--- src/rtl/psum_collector_if.sv ---
// Bundle of the psum collector's frame control, input lane and output bus.
// The master modport is the frame driver/consumer side; the slave is the collector.
interface psum_collector_if #(
    parameter int DATA_W = 16,
    parameter int MAX_CH = 24,
    parameter int CNT_W  = 5
);
    logic                       start;
    logic [CNT_W-1:0]           oc;
    logic                       acc_mode;
    logic                       clr;
    logic                       in_valid;
    logic [DATA_W-1:0]          in_data;
    logic                       in_ready;
    logic                       out_valid;
    logic                       out_ready;
    logic [MAX_CH*DATA_W-1:0]   out_data;
    logic [CNT_W-1:0]           out_oc;
    logic                       busy;
    logic                       cfg_err;
    logic                       sat;

    modport master (
        output start, oc, acc_mode, clr, in_valid, in_data, out_ready,
        input  in_ready, out_valid, out_data, out_oc, busy, cfg_err, sat
    );
    modport slave (
        input  start, oc, acc_mode, clr, in_valid, in_data, out_ready,
        output in_ready, out_valid, out_data, out_oc, busy, cfg_err, sat
    );
endinterface

--- src/rtl/psum_collector.sv ---
// Serial-to-parallel PE partial-sum collector: gathers oc words into MAX_CH slots,
// optionally accumulating (saturating) onto the previous frame's contents.
module psum_collector #(
    parameter int DATA_W = 16,
    parameter int MAX_CH = 24,
    parameter int CNT_W  = 5
) (
    input  logic              clk,
    input  logic              rst,
    psum_collector_if.slave   bus
);
    localparam logic [1:0] IDLE = 2'd0;
    localparam logic [1:0] LOAD = 2'd1;
    localparam logic [1:0] DONE = 2'd2;
    localparam logic [CNT_W-1:0] MAX_OC = CNT_W'(MAX_CH);

    logic [1:0]                     state;
    logic [CNT_W-1:0]               idx;
    logic [CNT_W-1:0]               oc_q;
    logic                           acc_q;
    logic                           sat_q;
    logic                           cfg_err_q;
    logic [MAX_CH-1:0][DATA_W-1:0]  slot;

    logic              in_idle, oc_ok, go, zero_all, beat, last;
    logic [DATA_W-1:0] cur, sat_val, wdata;
    logic [DATA_W:0]   sum;
    logic              ovf;

    assign in_idle  = (state == IDLE);
    assign oc_ok    = (bus.oc != '0) && (bus.oc <= MAX_OC);
    assign go       = in_idle & bus.start & oc_ok;
    // clr ranks ahead of a same-cycle start, so both just zero the slots here
    assign zero_all = in_idle & (bus.clr | (go & ~bus.acc_mode));
    assign beat     = (state == LOAD) & bus.in_valid;
    assign last     = beat & (idx == oc_q - 1'b1);

    // One shared adder: select the slot being written, then saturate the sum
    always_comb begin
        cur = '0;
        for (int k = 0; k < MAX_CH; k++)
            if (idx == CNT_W'(k)) cur = slot[k];
    end

    assign sum     = {cur[DATA_W-1], cur} + {bus.in_data[DATA_W-1], bus.in_data};
    assign ovf     = sum[DATA_W] ^ sum[DATA_W-1];
    assign sat_val = !ovf ? sum[DATA_W-1:0]
                   : (sum[DATA_W] ? {1'b1, {(DATA_W-1){1'b0}}} : {1'b0, {(DATA_W-1){1'b1}}});
    assign wdata   = acc_q ? sat_val : bus.in_data;

    always_ff @(posedge clk or posedge rst) begin
        if (rst) begin
            slot <= '0;
        end else begin
            for (int k = 0; k < MAX_CH; k++) begin
                if (zero_all)
                    slot[k] <= '0;
                else if (beat && idx == CNT_W'(k))
                    slot[k] <= wdata;
            end
        end
    end

    always_ff @(posedge clk or posedge rst) begin
        if (rst) begin
            state     <= IDLE;
            idx       <= '0;
            oc_q      <= '0;
            acc_q     <= 1'b0;
            sat_q     <= 1'b0;
            cfg_err_q <= 1'b0;
        end else begin
            cfg_err_q <= in_idle & bus.start & ~oc_ok;
            case (state)
                IDLE: if (go) begin
                    state <= LOAD;
                    oc_q  <= bus.oc;
                    acc_q <= bus.acc_mode;
                    idx   <= '0;
                    sat_q <= 1'b0;
                end
                LOAD: if (beat) begin
                    idx <= idx + 1'b1;
                    if (acc_q && ovf) sat_q <= 1'b1;
                    if (last) state <= DONE;
                end
                DONE: if (bus.out_ready) state <= IDLE;
                default: state <= IDLE;
            endcase
        end
    end

    assign bus.in_ready  = (state == LOAD);
    assign bus.out_valid = (state == DONE);
    assign bus.busy      = !in_idle;
    assign bus.out_data  = slot;
    assign bus.out_oc    = oc_q;
    assign bus.cfg_err   = cfg_err_q;
    assign bus.sat       = sat_q;
endmodule
--- src/flat_wrapper.sv ---
// flat-port wrapper written by rule: the top's interface ports become plain ports
module psum_collector_flat 
#(
    parameter int DATA_W = 16,
    parameter int MAX_CH = 24,
    parameter int CNT_W  = 5
)
  (clk, rst, bus_start, bus_oc, bus_acc_mode, bus_clr, bus_in_valid, bus_in_data, bus_out_ready, bus_in_ready, bus_out_valid, bus_out_data, bus_out_oc, bus_busy, bus_cfg_err, bus_sat);
  psum_collector_if #(.DATA_W(DATA_W), .MAX_CH(MAX_CH), .CNT_W(CNT_W)) bus_i ();
  input  logic clk;
  input  logic rst;
  input wire logic [$bits(bus_i.start)-1:0] bus_start;
  input wire logic [$bits(bus_i.oc)-1:0] bus_oc;
  input wire logic [$bits(bus_i.acc_mode)-1:0] bus_acc_mode;
  input wire logic [$bits(bus_i.clr)-1:0] bus_clr;
  input wire logic [$bits(bus_i.in_valid)-1:0] bus_in_valid;
  input wire logic [$bits(bus_i.in_data)-1:0] bus_in_data;
  input wire logic [$bits(bus_i.out_ready)-1:0] bus_out_ready;
  output wire logic [$bits(bus_i.in_ready)-1:0] bus_in_ready;
  output wire logic [$bits(bus_i.out_valid)-1:0] bus_out_valid;
  output wire logic [$bits(bus_i.out_data)-1:0] bus_out_data;
  output wire logic [$bits(bus_i.out_oc)-1:0] bus_out_oc;
  output wire logic [$bits(bus_i.busy)-1:0] bus_busy;
  output wire logic [$bits(bus_i.cfg_err)-1:0] bus_cfg_err;
  output wire logic [$bits(bus_i.sat)-1:0] bus_sat;
  assign bus_i.start = bus_start;
  assign bus_i.oc = bus_oc;
  assign bus_i.acc_mode = bus_acc_mode;
  assign bus_i.clr = bus_clr;
  assign bus_i.in_valid = bus_in_valid;
  assign bus_i.in_data = bus_in_data;
  assign bus_i.out_ready = bus_out_ready;
  assign bus_in_ready = bus_i.in_ready;
  assign bus_out_valid = bus_i.out_valid;
  assign bus_out_data = bus_i.out_data;
  assign bus_out_oc = bus_i.out_oc;
  assign bus_busy = bus_i.busy;
  assign bus_cfg_err = bus_i.cfg_err;
  assign bus_sat = bus_i.sat;
  psum_collector #(.DATA_W(DATA_W), .MAX_CH(MAX_CH), .CNT_W(CNT_W)) u_core (.clk(clk), .rst(rst), .bus(bus_i));
endmodule
--- config.mk ---
export PLATFORM = asap7
export DESIGN_NAME = psum_collector_flat
export DESIGN_NICKNAME = d
export VERILOG_FILES = /design/src/rtl/psum_collector_if.sv /design/src/rtl/psum_collector.sv /design/src/flat_wrapper.sv
export SDC_FILE = /design/constraint.sdc
export NUM_CORES = 1
export LEC_CHECK = 0
export BUFFER_PORTS_ARGS = -buffer_cell BUFx3_ASAP7_75t_R
export CAP_MARGIN = 20
export CORE_ASPECT_RATIO = 1.25
export CORE_MARGIN = 3
export CORE_UTILIZATION = 50
export CORNER = WC
export CTS_CLUSTER_SIZE = 14
export DETAILED_ROUTE_END_ITERATION = 8
export HOLD_SLACK_MARGIN = 15.0
export PLACE_DENSITY = 0.73
export SETUP_SLACK_MARGIN = 30.0
export SLEW_MARGIN = 20
export SYNTH_ARGS = -nofsm -noshare
export SYNTH_HDL_FRONTEND = slang
export SYNTH_SLANG_ARGS = --single-unit
--- constraint.sdc ---
# times in ps, capacitances in fF
create_clock -name clk -period 4080 [get_ports clk]
set_clock_uncertainty 5 [all_clocks]
set_input_delay 408 -clock clk [delete_from_list [all_inputs] [get_ports clk]]
set_output_delay 408 -clock clk [all_outputs]
set_load 1 [all_outputs]
==> run metrics, run 1 <==
drt total wl ~13000 microns; MaxCap Viol Count 0; WP data arrival 1877 ps; Net Switching approximately 0.32 mW; core area slightly below 700 sq um; average size of a mapped cell 0.136 sq um; Internal Power 0.294 mW; drt drc 0; hpwl dp 9670 microns; gr usage total 14.1%; switching part of the total 51.9%; post-CTS resize count 0; prevailing post-synth register cell DFFASRHQNx1; layout cell share with drive strength beyond 1 between 20% and 30%; Worst EP required 4188 ps; die span in x 29.5 microns; # hold bufs at CTS 0; RSZ-0062 raised after global routing no; worst hold path type reg -> reg; Initial Util ~50%; #FFs+latches synth roughly 400; Max VDD drop roughly 0.0015 V; largest net degree at the start of global routing a little under 100; H-tree levels 2; critical path's largest stage delay 169 ps; antenna cells 0; CTS tree done; Slowest cell on crit path OR5x1; initial DRC count 914; worst-path cell chain BUFx2, INVx2, OR5x1, OA211x2, OAI21x1, AO21x1, AOI22x1, MAJx2, OA211x2, OA22x2, AOI221x1, OA31x2, AO21x1, NOR3x1, MAJx2, MAJx2, FAx1, OA21x2, INVx1, AO21x1, NAND2x1, BUFx2, OAI21x1; WL/cell about 3.7 microns; DRT Pass-1 Iters 4; Logic pwr share approximately 67%; highest clock rate 0.565 GHz; CTS Root Cell BUFx8; Final period util 43.4%; vias in the first global route 25.6k; DIE AREA 1050 sq um; final net count 3278; Placed Cells approximately 3.4k; TritonCTS Buffers 34; non-filler cells, final 3465; Clk pin slew, worst setup/hold paths 20 ps; clock tree sinks 399; register area share after synthesis 43.7%; Clock Latency Late Sink approximately 130 ps; Clock Tree Buf Depth 3; Critical Path Start Type flop; asr flop ratio synth 100%; CP Max Fanout 21; CP Capture Type flop; vias per cell 8.76; die height 35.4 microns; P&R area growth vs syn 17.8%; Synth Instances 2540; IO Port Bufs 421; P_leak approximately 5400 nW; GPL Wtd Cong 0.630; Netlist cell types 47; slew at the pin closest to its max-slew limit 266 ps; Row Count ~110; ANT nets after route 0; clock power share 12.4%; fin crit period 1769 ps; fill count 3606; Fin. Hold Viols 0; Setup CP Type reg -> reg; mapped cell area 346 sq um; Hold Path Stages 2; max-slew violation count 0; Register-to-Register Path Depth 23; pwr/cell area about 1500 nW/um^2; Reg power frac 20.7%; setup violators final 0; status finished, final reports clean; via count between 30k and 40k; setup_tns 0 ps; first-pass GRT wire length 17900 microns; gr ovfl total 0; postcts setup bufs 0; Yosys warnings 1; Boundary Pins 422; Max transition margin 16.9%
final cells by class:
cell class	instances	area [sq um]	area share (%)
Clock buffer	35	10.5	2.57
Clock inverter	2	0.262	0.0643
Inverter	432	19.0	4.65
Multi-Input combinational cell	1479	158	38.7
Sequential cell	399	151	37.1
Tap cell	216	6.30	1.54
Tie cell	399	17.5	4.28
Timing Repair Buffer	503	45.3	11.1
cell usage after synthesis (40+ instances only):
library cell	number	area share (%)
NAND2x1	47	1.2
OAI21x1	373	13
OR2x2	40	1.0
DFFASRHQNx1	399	44
OA21x2	81	2.4
AO21x1	107	2.7
INVx1	429	5.4
BUFx2	187	3.9
OA211x2	53	1.8
OR3x1	383	9.7
OA22x2	55	2.3
AND3x1	44	1.1
AND2x2	65	1.6
sequential cells by signal (all words and copies together), names as in the netlist:
register and count:
u_core.bus.cfg_err 1, u_core.bus.out_data 384, u_core.state 2, u_core.acc_q 1
u_core.bus.sat 1, u_core.idx 5, u_core.bus.out_oc 5
layer usage:
metal	global-route usage, %	wire length (microns)	vias to the layer above
M1	-	-	9621
M6	0	2	0
M4	7.02	2410	479
M7	0	0	-
M3	28.4	6180	3672
M2	29.0	3630	16600
M5	4.74	730	2
layout by cell type (no fill, tap or decap), types with 10 or more instances in the layout:
cell         count
NAND2x1         47
XNOR2x2         15
OA22x2          55
BUFx3          429
OR3x1          383
OR2x2           40
OR4x1           22
AO221x1         23
DFFASRHQNx1    399
OA21x2          81
AO22x1          11
AND4x1          11
XOR2x2          10
AND3x1          44
AND2x2          65
AO21x1         105
NOR2x1          28
BUFx6f          12
OA211x2         53
INVx1          428
OA222x2         31
BUFx2           46
OAI21x1        373
BUFx16f         32
TIEHIx1        399
path summary, 6_finish.rpt:
check | startpoint | to | slack (ps)
worst max-delay path | u_core.idx[2] | u_core.bus.out_data[211] | 2311
worst min-delay path | u_core.bus.out_data[111] | u_core.bus.out_data[111] | 95
worst max register to register | u_core.idx[2] | u_core.bus.out_data[211] | 2311
worst min register to register | u_core.bus.out_data[111] | u_core.bus.out_data[111] | 95
max in group asynchronous | rst | u_core.bus.out_data[381] | 3351
min in group asynchronous | rst | u_core.bus.out_data[117] | 317
kinds of logic after synthesis:
logic type,Yosys count,synth area share (%)
adders and majority gates,11,0.459
other,1,0.0126
buffers and inverters,661,10.7
DFF,399,43.7
AOI/OAI and AO/OA,780,26.7
xor gates and xnor gates,25,1.16
and+or+nand+nor,663,17.3
metrics by stage:
stage                     cell area (sq um)  hold WS (ps)  total power, mW  util [%]  setup WS (ps)
after floorplan                         364          90.7            0.438         -           1712
after global placement                  393          93.0            0.518      57.4           2395
after detailed placement                395          93.9            0.529      57.7           2371
after CTS                               406          93.9            0.605      59.3           2361
after global routing                    408          98.2            0.635      59.6           2297
final                                   408          95.1            0.622      59.6           2311
power by group through the flow:
| stage | combinational (mW) | sequential (mW) | clock, mW |
|---|---|---|---|
| floorplan | 0.317 | 0.121 | 0 |
| global placement | 0.389 | 0.128 | 0 |
| detailed placement | 0.400 | 0.129 | 0 |
| CTS | 0.401 | 0.127 | 0.0765 |
| global route | 0.426 | 0.129 | 0.0794 |
| finish | 0.415 | 0.129 | 0.0774 |
critical path, delay by kind of cell (launching register included):
| family | cells | cell delay (ps) |
|---|---|---|
| AO/OA/AOI/OAI | 12 | 612 |
| adder cells (fa/ha/maj) | 4 | 290 |
| buffers and inverters | 4 | 371 |
| flip-flops | 1 | 132 |
| AND/OR/NAND/NOR | 3 | 316 |
Note: power is estimated with default switching activity, not from simulation.
==> run 2: changes to the inputs <==
--- a/config.mk
+++ b/config.mk
@@ -5,6 +5,7 @@
 export SDC_FILE = /design/constraint.sdc
 export NUM_CORES = 1
 export LEC_CHECK = 0
+export ABC_AREA = 1
 export BUFFER_PORTS_ARGS = -buffer_cell BUFx3_ASAP7_75t_R
 export CAP_MARGIN = 20
 export CORE_ASPECT_RATIO = 1.25
@@ -14,7 +15,7 @@
 export CTS_CLUSTER_SIZE = 14
 export DETAILED_ROUTE_END_ITERATION = 8
 export HOLD_SLACK_MARGIN = 15.0
-export PLACE_DENSITY = 0.73
+export PLACE_DENSITY = 0.76
 export SETUP_SLACK_MARGIN = 30.0
 export SLEW_MARGIN = 20
 export SYNTH_ARGS = -nofsm -noshare
==> constraint.sdc (replaced) <==
# times in ps, capacitances in fF
create_clock -name clk -period 1435 [get_ports clk]
set_clock_uncertainty 5 [all_clocks]
set_input_delay 143.5 -clock clk [delete_from_list [all_inputs] [get_ports clk]]
set_output_delay 143.5 -clock clk [all_outputs]
set_load 1 [all_outputs]
==> run 2 against run 1 <==
  * Flip-flop and latch count unchanged
  * Die area up 3.1%
  * Highest routed layer unchanged
  * Final cell count up 8.3%
  * Worst setup slack worse by 2300 ps
  * Design area up 4.7%
  * Wire length down 11%
  * First-iteration DRC count down 32%
  * Global-route usage down 1.6 points
  * Synthesized cell count up 8.4%
  * Via count down 6.7%
  * Critical path depth up 5
  * Critical path type unchanged
  * Area after synthesis up 3.8%
==> run metrics, run 2 <==
via count 28.3k (-6.7%); RSZ-0062 raised after global routing no; top post-synthesis cells by area DFFASRHQNx1 (42%), OAI21x1 (9.5%), NAND2x1 (8.2%); reg-to-reg setup timing slack 59 ps (-2252 ps); fill count 3859 (+7.0%); CP Capture Type flop; Detail Route M4 WL 1960 microns (-19%); Clk pin slew, worst setup/hold paths 19 ps (about the same); P_leak 4370 nW (-19%); mapped cell area 360 sq um (+3.8%); Netlist cell types 45 (-4.3%); clock tree sinks 399 (unchanged); Slowest cell on crit path NAND2x1; layout cell share with drive strength beyond 1 20.8% (-7.6 points); vias per cell 7.55 (-14%); Register-to-Register Path Depth 28 (+22%); WL/cell 3.08 microns (-18%); asr flop ratio synth 100% (unchanged); most frequent cell after synthesis INVx1; Clock Latency Late Sink 137 ps (+3 ps); DIE AREA 1080 sq um (+3.1%); P&R area growth vs syn 18.9%; Synth Instances 2753 (+8.4%); CTS Root Cell BUFx8; wl on M2 3310 microns (-8.9%); average size of a mapped cell 0.131 sq um (-4.2%); FF-to-FF Start u_core.idx[4]; #FFs+latches synth 399 (unchanged); simple-gate share of the synthesized area 23.5% (+6.3 points); TritonCTS Buffers 34 (unchanged); Max transition margin 21.0% (+4.1 points); fin crit period 1376 ps (-393 ps); setup violators final 0 (unchanged); Synth top area share 42.1% (-1.6 points); Yosys warnings 1 (unchanged); Fin. Hold Viols 0 (unchanged); final net count 3560 (+8.6%); hpwl dp 9150 microns (-5.3%); prevailing post-synth register cell DFFASRHQNx1; status finished, final reports clean; MaxCap Viol Count 0 (unchanged); worst hold path type in -> reg; most instantiated cells after synthesis INVx1 (549), DFFASRHQNx1 (399), NAND2x1 (337); Final period util 95.9% (+53 points); largest family of logic cells by synthesized area simple AND/OR/NAND/NOR gates; most used cell, CP NAND2x1; drt drc 0 (unchanged); register area share after synthesis 42.1% (-1.6 points); gr ovfl total 0 (unchanged); initial DRC count 625 (-32%); M3 Routed Length 5770 microns (-6.5%); end of the worst hold path u_core.bus.cfg_err; highest clock rate 0.727 GHz (+29%); max FFs per register 384 (unchanged); Adder-Cell Fraction of Synth Area 0.187% (-0.27 points); DRT Pass-1 Iters 6 (+2); fin util 60.2% (+0.58 points); Critical Path Start Type flop; gr usage total 12.5% (-1.6 points); Max VDD drop 0.00208 V (+43%); critical path's largest stage delay 114 ps (-55 ps); pwr/cell area 4790 nW/um^2 (+210%); max-slew violation count 0 (unchanged); antenna cells 0 (unchanged); CP Max Fanout 13 (-38%); cell taking the most area after synthesis DFFASRHQNx1; commonest non-fill, non-tap cells in the layout INVx1 (543), BUFx3 (431), DFFASRHQNx1 (399), TIEHIx1 (399), NAND2x1 (337); commonest non-fill, non-tap cell in the layout INVx1; drt total wl 11600 microns (-11%); Clock Tree Buf Depth 3 (unchanged); first-pass GRT wire length 16300 microns (-8.9%); post-synthesis compound-gate area fraction 22.5% (-4.3 points); GPL Wtd Cong 0.619 (-1.8%); xor and xnor area share after synthesis 0.803% (-0.35 points); largest net degree at the start of global routing 85 (-13%); WP data arrival 1463 ps (-414 ps); Hold Path Origin bus_start; Hold Path Stages 2 (unchanged); Placed Cells 3688 (+8.0%); CTS tree done; reg2reg end u_core.bus.out_data[112]; Boundary Pins 422 (unchanged); top layer in use M6; Row Count 110 (+1.9%); ANT nets after route 0 (unchanged); die span in x 30.0 microns (+1.5%); core area 710 sq um (+3.7%); Initial Util 50.6% (+0.054 points); Setup CP Type reg -> reg; setup_tns 0 ps (unchanged); slew at the pin closest to its max-slew limit 253 ps (-13.1 ps); final hold slack 30.2 ps (-64.9 ps); Worst EP required 1522 ps (-2666 ps); vias in the first global route 24.5k (-4.1%); IO Port Bufs 421 (unchanged); # hold bufs at CTS 0 (unchanged); Placed Area 411 sq um (+4.0%); die height 36.0 microns (+1.6%); H-tree levels 2 (unchanged); fin area 427 sq um (+4.7%); non-filler cells, final 3752 (+8.3%)
==> run 2: cell types whose count changed after synthesis, sizes merged, moves of 54 or more <==
| cell | change |
|---|---|
| AND3 | +117 |
| AO21 | +147 |
| AOI21 | +84 |
| BUF | -69 |
| INV | +131 |
| NAND2 | +304 |
| NOR2 | +131 |
| OA22 | -54 |
| OAI21 | -79 |
| OR3 | -376 |
==> run 2: stage by stage <==
step | total power, mW | setup slack [ps]
after global placement | 1.77 | 21.3
after floorplan | 1.46 | 216
after CTS | 2.01 | 52.1
final | 2.05 | 59.0
after detailed placement | 1.79 | 6.58
after global routing | 2.12 | 31.0
==> run 2: metal layers <==
metal | up-vias | global-route usage (%)
M2 | 15600 | 25.0
M1 | 9836 | -
M7 | - | 0
M5 | 2 | 3.40
M4 | 342 | 6.09
M3 | 2506 | 26.3
M6 | 0 | 0
==> run 2: cell families after synthesis <==
kind of cell,after synthesis
buf+inv,723
fa+ha+maj,4
other cells,1
flops,399
simple gates,867
xor+xnor,18
compound gates,741
==> run 2: critical path: cells and delay by family, from the launching register on <==
| kind | cells | cell delay [ps] |
|---|---|---|
| buffers and inverters | 5 | 236 |
| flip-flops | 1 | 97 |
| AND/OR/NAND/NOR | 10 | 375 |
| XOR/XNOR | 1 | 101 |
| AO/OA/AOI/OAI | 11 | 402 |
| adder cells (fa/ha/maj) | 1 | 98 |
==> run 2: power by group <==
group	total [mW]	switching [mW]	internal, mW	leakage (nW)
registers	0.467	0.0467	0.419	892
clock network	0.222	0.0983	0.123	239
logic	1.36	0.834	0.522	3240
==> run 2: how the worst max path moves through the flow <==
stage / from / end / slack, ps
after floorplan: u_core.idx[4] / u_core.bus.out_data[224] / 216
after global placement: u_core.idx[0] / u_core.bus.out_data[369] / 21
after detailed placement: u_core.idx[0] / u_core.bus.out_data[369] / 7
after CTS: u_core.idx[0] / u_core.bus.out_data[256] / 52
after global routing: u_core.idx[4] / u_core.bus.out_data[64] / 31
final: u_core.idx[4] / u_core.bus.out_data[112] / 59
==> run 2: area by class of cell <==
class / instances / area (sq um) / area share [%]
flip-flops and latches: 399 / 151 / 35.4
clock buffers: 35 / 10.5 / 2.46
repair buffers: 503 / 46.6 / 10.9
multi-input cells: 1630 / 169 / 39.6
tie cells: 399 / 17.5 / 4.08
clock inverters: 3 / 0.875 / 0.205
inverters: 563 / 25.2 / 5.90
well taps: 220 / 6.42 / 1.50
==> run 2: what timing repair did <==
action                     in CTS  in global routing
setup endpoints to repair      32                133
setup buffers                   0                  6
resized for setup               3                  4
pin swaps                       0                  1
==> run 3: changes to the inputs <==
--- a/config.mk
+++ b/config.mk
@@ -6,7 +6,6 @@
 export NUM_CORES = 1
 export LEC_CHECK = 0
 export ABC_AREA = 1
-export BUFFER_PORTS_ARGS = -buffer_cell BUFx3_ASAP7_75t_R
 export CAP_MARGIN = 20
 export CORE_ASPECT_RATIO = 1.25
 export CORE_MARGIN = 3
@@ -14,8 +13,9 @@
 export CORNER = WC
 export CTS_CLUSTER_SIZE = 14
 export DETAILED_ROUTE_END_ITERATION = 8
+export DONT_BUFFER_PORTS = 1
 export HOLD_SLACK_MARGIN = 15.0
-export PLACE_DENSITY = 0.76
+export PLACE_DENSITY = 0.7
 export SETUP_SLACK_MARGIN = 30.0
 export SLEW_MARGIN = 20
 export SYNTH_ARGS = -nofsm -noshare
==> run 3 against run 2 <==
  * Design area down 8.4%
  * Largest cell class unchanged
  * Hold slack worse by 2.8 ps
  * Flip-flop and latch count unchanged
==> run metrics, run 3 (synthesized netlist as in run 2, its figures left out) <==
max-slew violation count 0 (unchanged); drt drc 0 (unchanged); CTS Root Cell BUFx8; Max VDD drop 0.00247 V (+19%); DRT Pass-1 Iters 4 (-2); final worst slack 58.7 ps (-0.254 ps); initial DRC count 629 (+0.64%); Hold Path Stages 2 (unchanged); status finished, final reports clean; MaxCap Viol Count 0 (unchanged); commonest non-fill, non-tap cells in the layout INVx1 (544), DFFASRHQNx1 (399), TIEHIx1 (399); first-pass GRT wire length 15900 microns (-2.6%); Clk pin slew, worst setup/hold paths 18 ps (about the same); Final period util 95.9% (about the same); Max transition margin 20.4% (-0.54 points); DIE AREA 1080 sq um (unchanged); P_leak 3600 nW (-18%); H-tree levels 2 (unchanged); final net count 3157 (-11%); core area 710 sq um (unchanged); highest clock rate 0.727 GHz (about the same); CP bufs+invs 6 (+1); fin util 55.1% (-5.1 points); layout cell share with drive strength beyond 1 10.6% (-10 points); CP Max Fanout 13 (unchanged); via count 26.9k (-5.0%); TritonCTS Buffers 34 (unchanged); gr usage total 12.3% (-0.18 points); P&R area growth vs syn 8.82%; fill count 3683 (-4.6%); Placed Area 375 sq um (-8.9%); setup_tns 0 ps (unchanged); Tot Pwr 1.90 mW (-7.2%); worst hold path type in -> reg; Slowest cell on crit path DFFASRHQNx1; non-filler cells, final 3350 (-11%); vias in the first global route 23.1k (-6.0%); ANT nets after route 0 (unchanged); commonest non-fill, non-tap cell in the layout INVx1; Boundary Pins 422 (unchanged); largest net degree at the start of global routing 75 (-12%); fin crit period 1376 ps (+0.254 ps); reg-to-reg setup timing slack 59 ps (about the same); gr ovfl total 0 (unchanged); hpwl dp 9210 microns (+0.66%); critical path's largest stage delay 132 ps (+18 ps); Placed Cells 3273 (-11%); FF-to-FF Start u_core.idx[3]; final hold slack 27.4 ps (-2.81 ps); IO Port Bufs 0 (-100%); reg2reg end u_core.bus.out_data[340]; CTS tree done; Clock Tree Buf Depth 3 (unchanged); Fin. Hold Viols 0 (unchanged); GPL Wtd Cong 0.625 (+0.90%); vias per cell 8.03 (+6.4%); Worst EP required 1526 ps (+5 ps); RSZ-0062 raised after global routing no; Critical Path Start Type flop; end of the worst hold path u_core.bus.cfg_err; clock tree sinks 399 (unchanged); die height 36.0 microns (unchanged); Clock Latency Late Sink 139 ps (+2 ps); Hold Path Origin bus_start; delay-heaviest family, CP compound AO/OA/AOI/OAI gates; Initial Util 50.6% (unchanged); pwr/cell area 4860 nW/um^2 (+1.4%); slew at the pin closest to its max-slew limit 255 ps (+1.74 ps); drt total wl 11500 microns (-0.35%); Row Count 110 (unchanged); WP data arrival 1468 ps (+5 ps); fin area 391 sq um (-8.4%); WL/cell 3.44 microns (+12%); Placement Setup Slack -11.1 ps (-17.7 ps); Register-to-Register Path Depth 27 (-3.6%); Setup CP Type reg -> reg; die span in x 30.0 microns (unchanged); CP Capture Type flop; setup violators final 0 (unchanged); antenna cells 0 (unchanged); max FFs per register 384 (unchanged)
-- run 3: cell types whose count changed in the layout (fill, tap and decap cells not counted), moves of 2 or more --
cell    previous run  this run
NOR2x1           149       151
INVx2             13        11
BUFx3            431        10
BUFx4f             6         3
BUFx12             0         3
BUFx6f            14        10
BUFx2             34        56
INVx8              0         2
BUFx10            13        11
BUFx5              3         5
-- run 3: what timing repair did --
item                                    in CTS  in global routing
hold buffers                                 9                  0
gates resized for setup                      3                  3
setup buffers                                1                  7
endpoints found under the hold margin       15                  0
pin swaps                                    0                  2
cloned                                       0                  1
endpoints found under the setup margin      47                177
-- run 3: area by class of cell --
class | count | area [sq um] | share of cell area, %
tie | 399 | 17.5 | 4.46
sequential | 399 | 151 | 38.7
inverter | 563 | 25.2 | 6.45
multi-input combinational | 1631 | 169 | 43.2
clock inverter | 4 | 0.773 | 0.197
clock buffer | 35 | 10.2 | 2.62
timing repair buffer | 99 | 10.9 | 2.78
tap | 220 | 6.42 | 1.64
-- run 3: how the worst max path moves through the flow --
stage,slack [ps],from,end,depth (start not counted)
global route,33,u_core.idx[3],u_core.bus.out_data[77],24
CTS,35,u_core.idx[1],u_core.bus.out_data[157],26
global placement,17,u_core.idx[0],u_core.bus.out_data[49],28
finish,59,u_core.idx[3],u_core.bus.out_data[340],27
detailed placement,-11,u_core.idx[0],u_core.bus.out_data[369],28
floorplan,216,u_core.idx[4],u_core.bus.out_data[224],29
-- run 3: routing by layer --
metal	vias up	wire [microns]	GRT usage, %
M1	9032	-	-
M2	15000	3150	23.6
M3	2509	5580	25.0
M4	370	2170	7.79
M5	12	586	3.86
M6	2	17	0
M7	-	0	0
-- run 3: power by group --
| part | internal, mW | switching (mW) | total (mW) |
|---|---|---|---|
| Sequential | 0.419 | 0.0457 | 0.466 |
| Clock | 0.120 | 0.0974 | 0.218 |
| Combinational | 0.404 | 0.810 | 1.22 |
| Total | 0.943 | 0.953 | 1.90 |
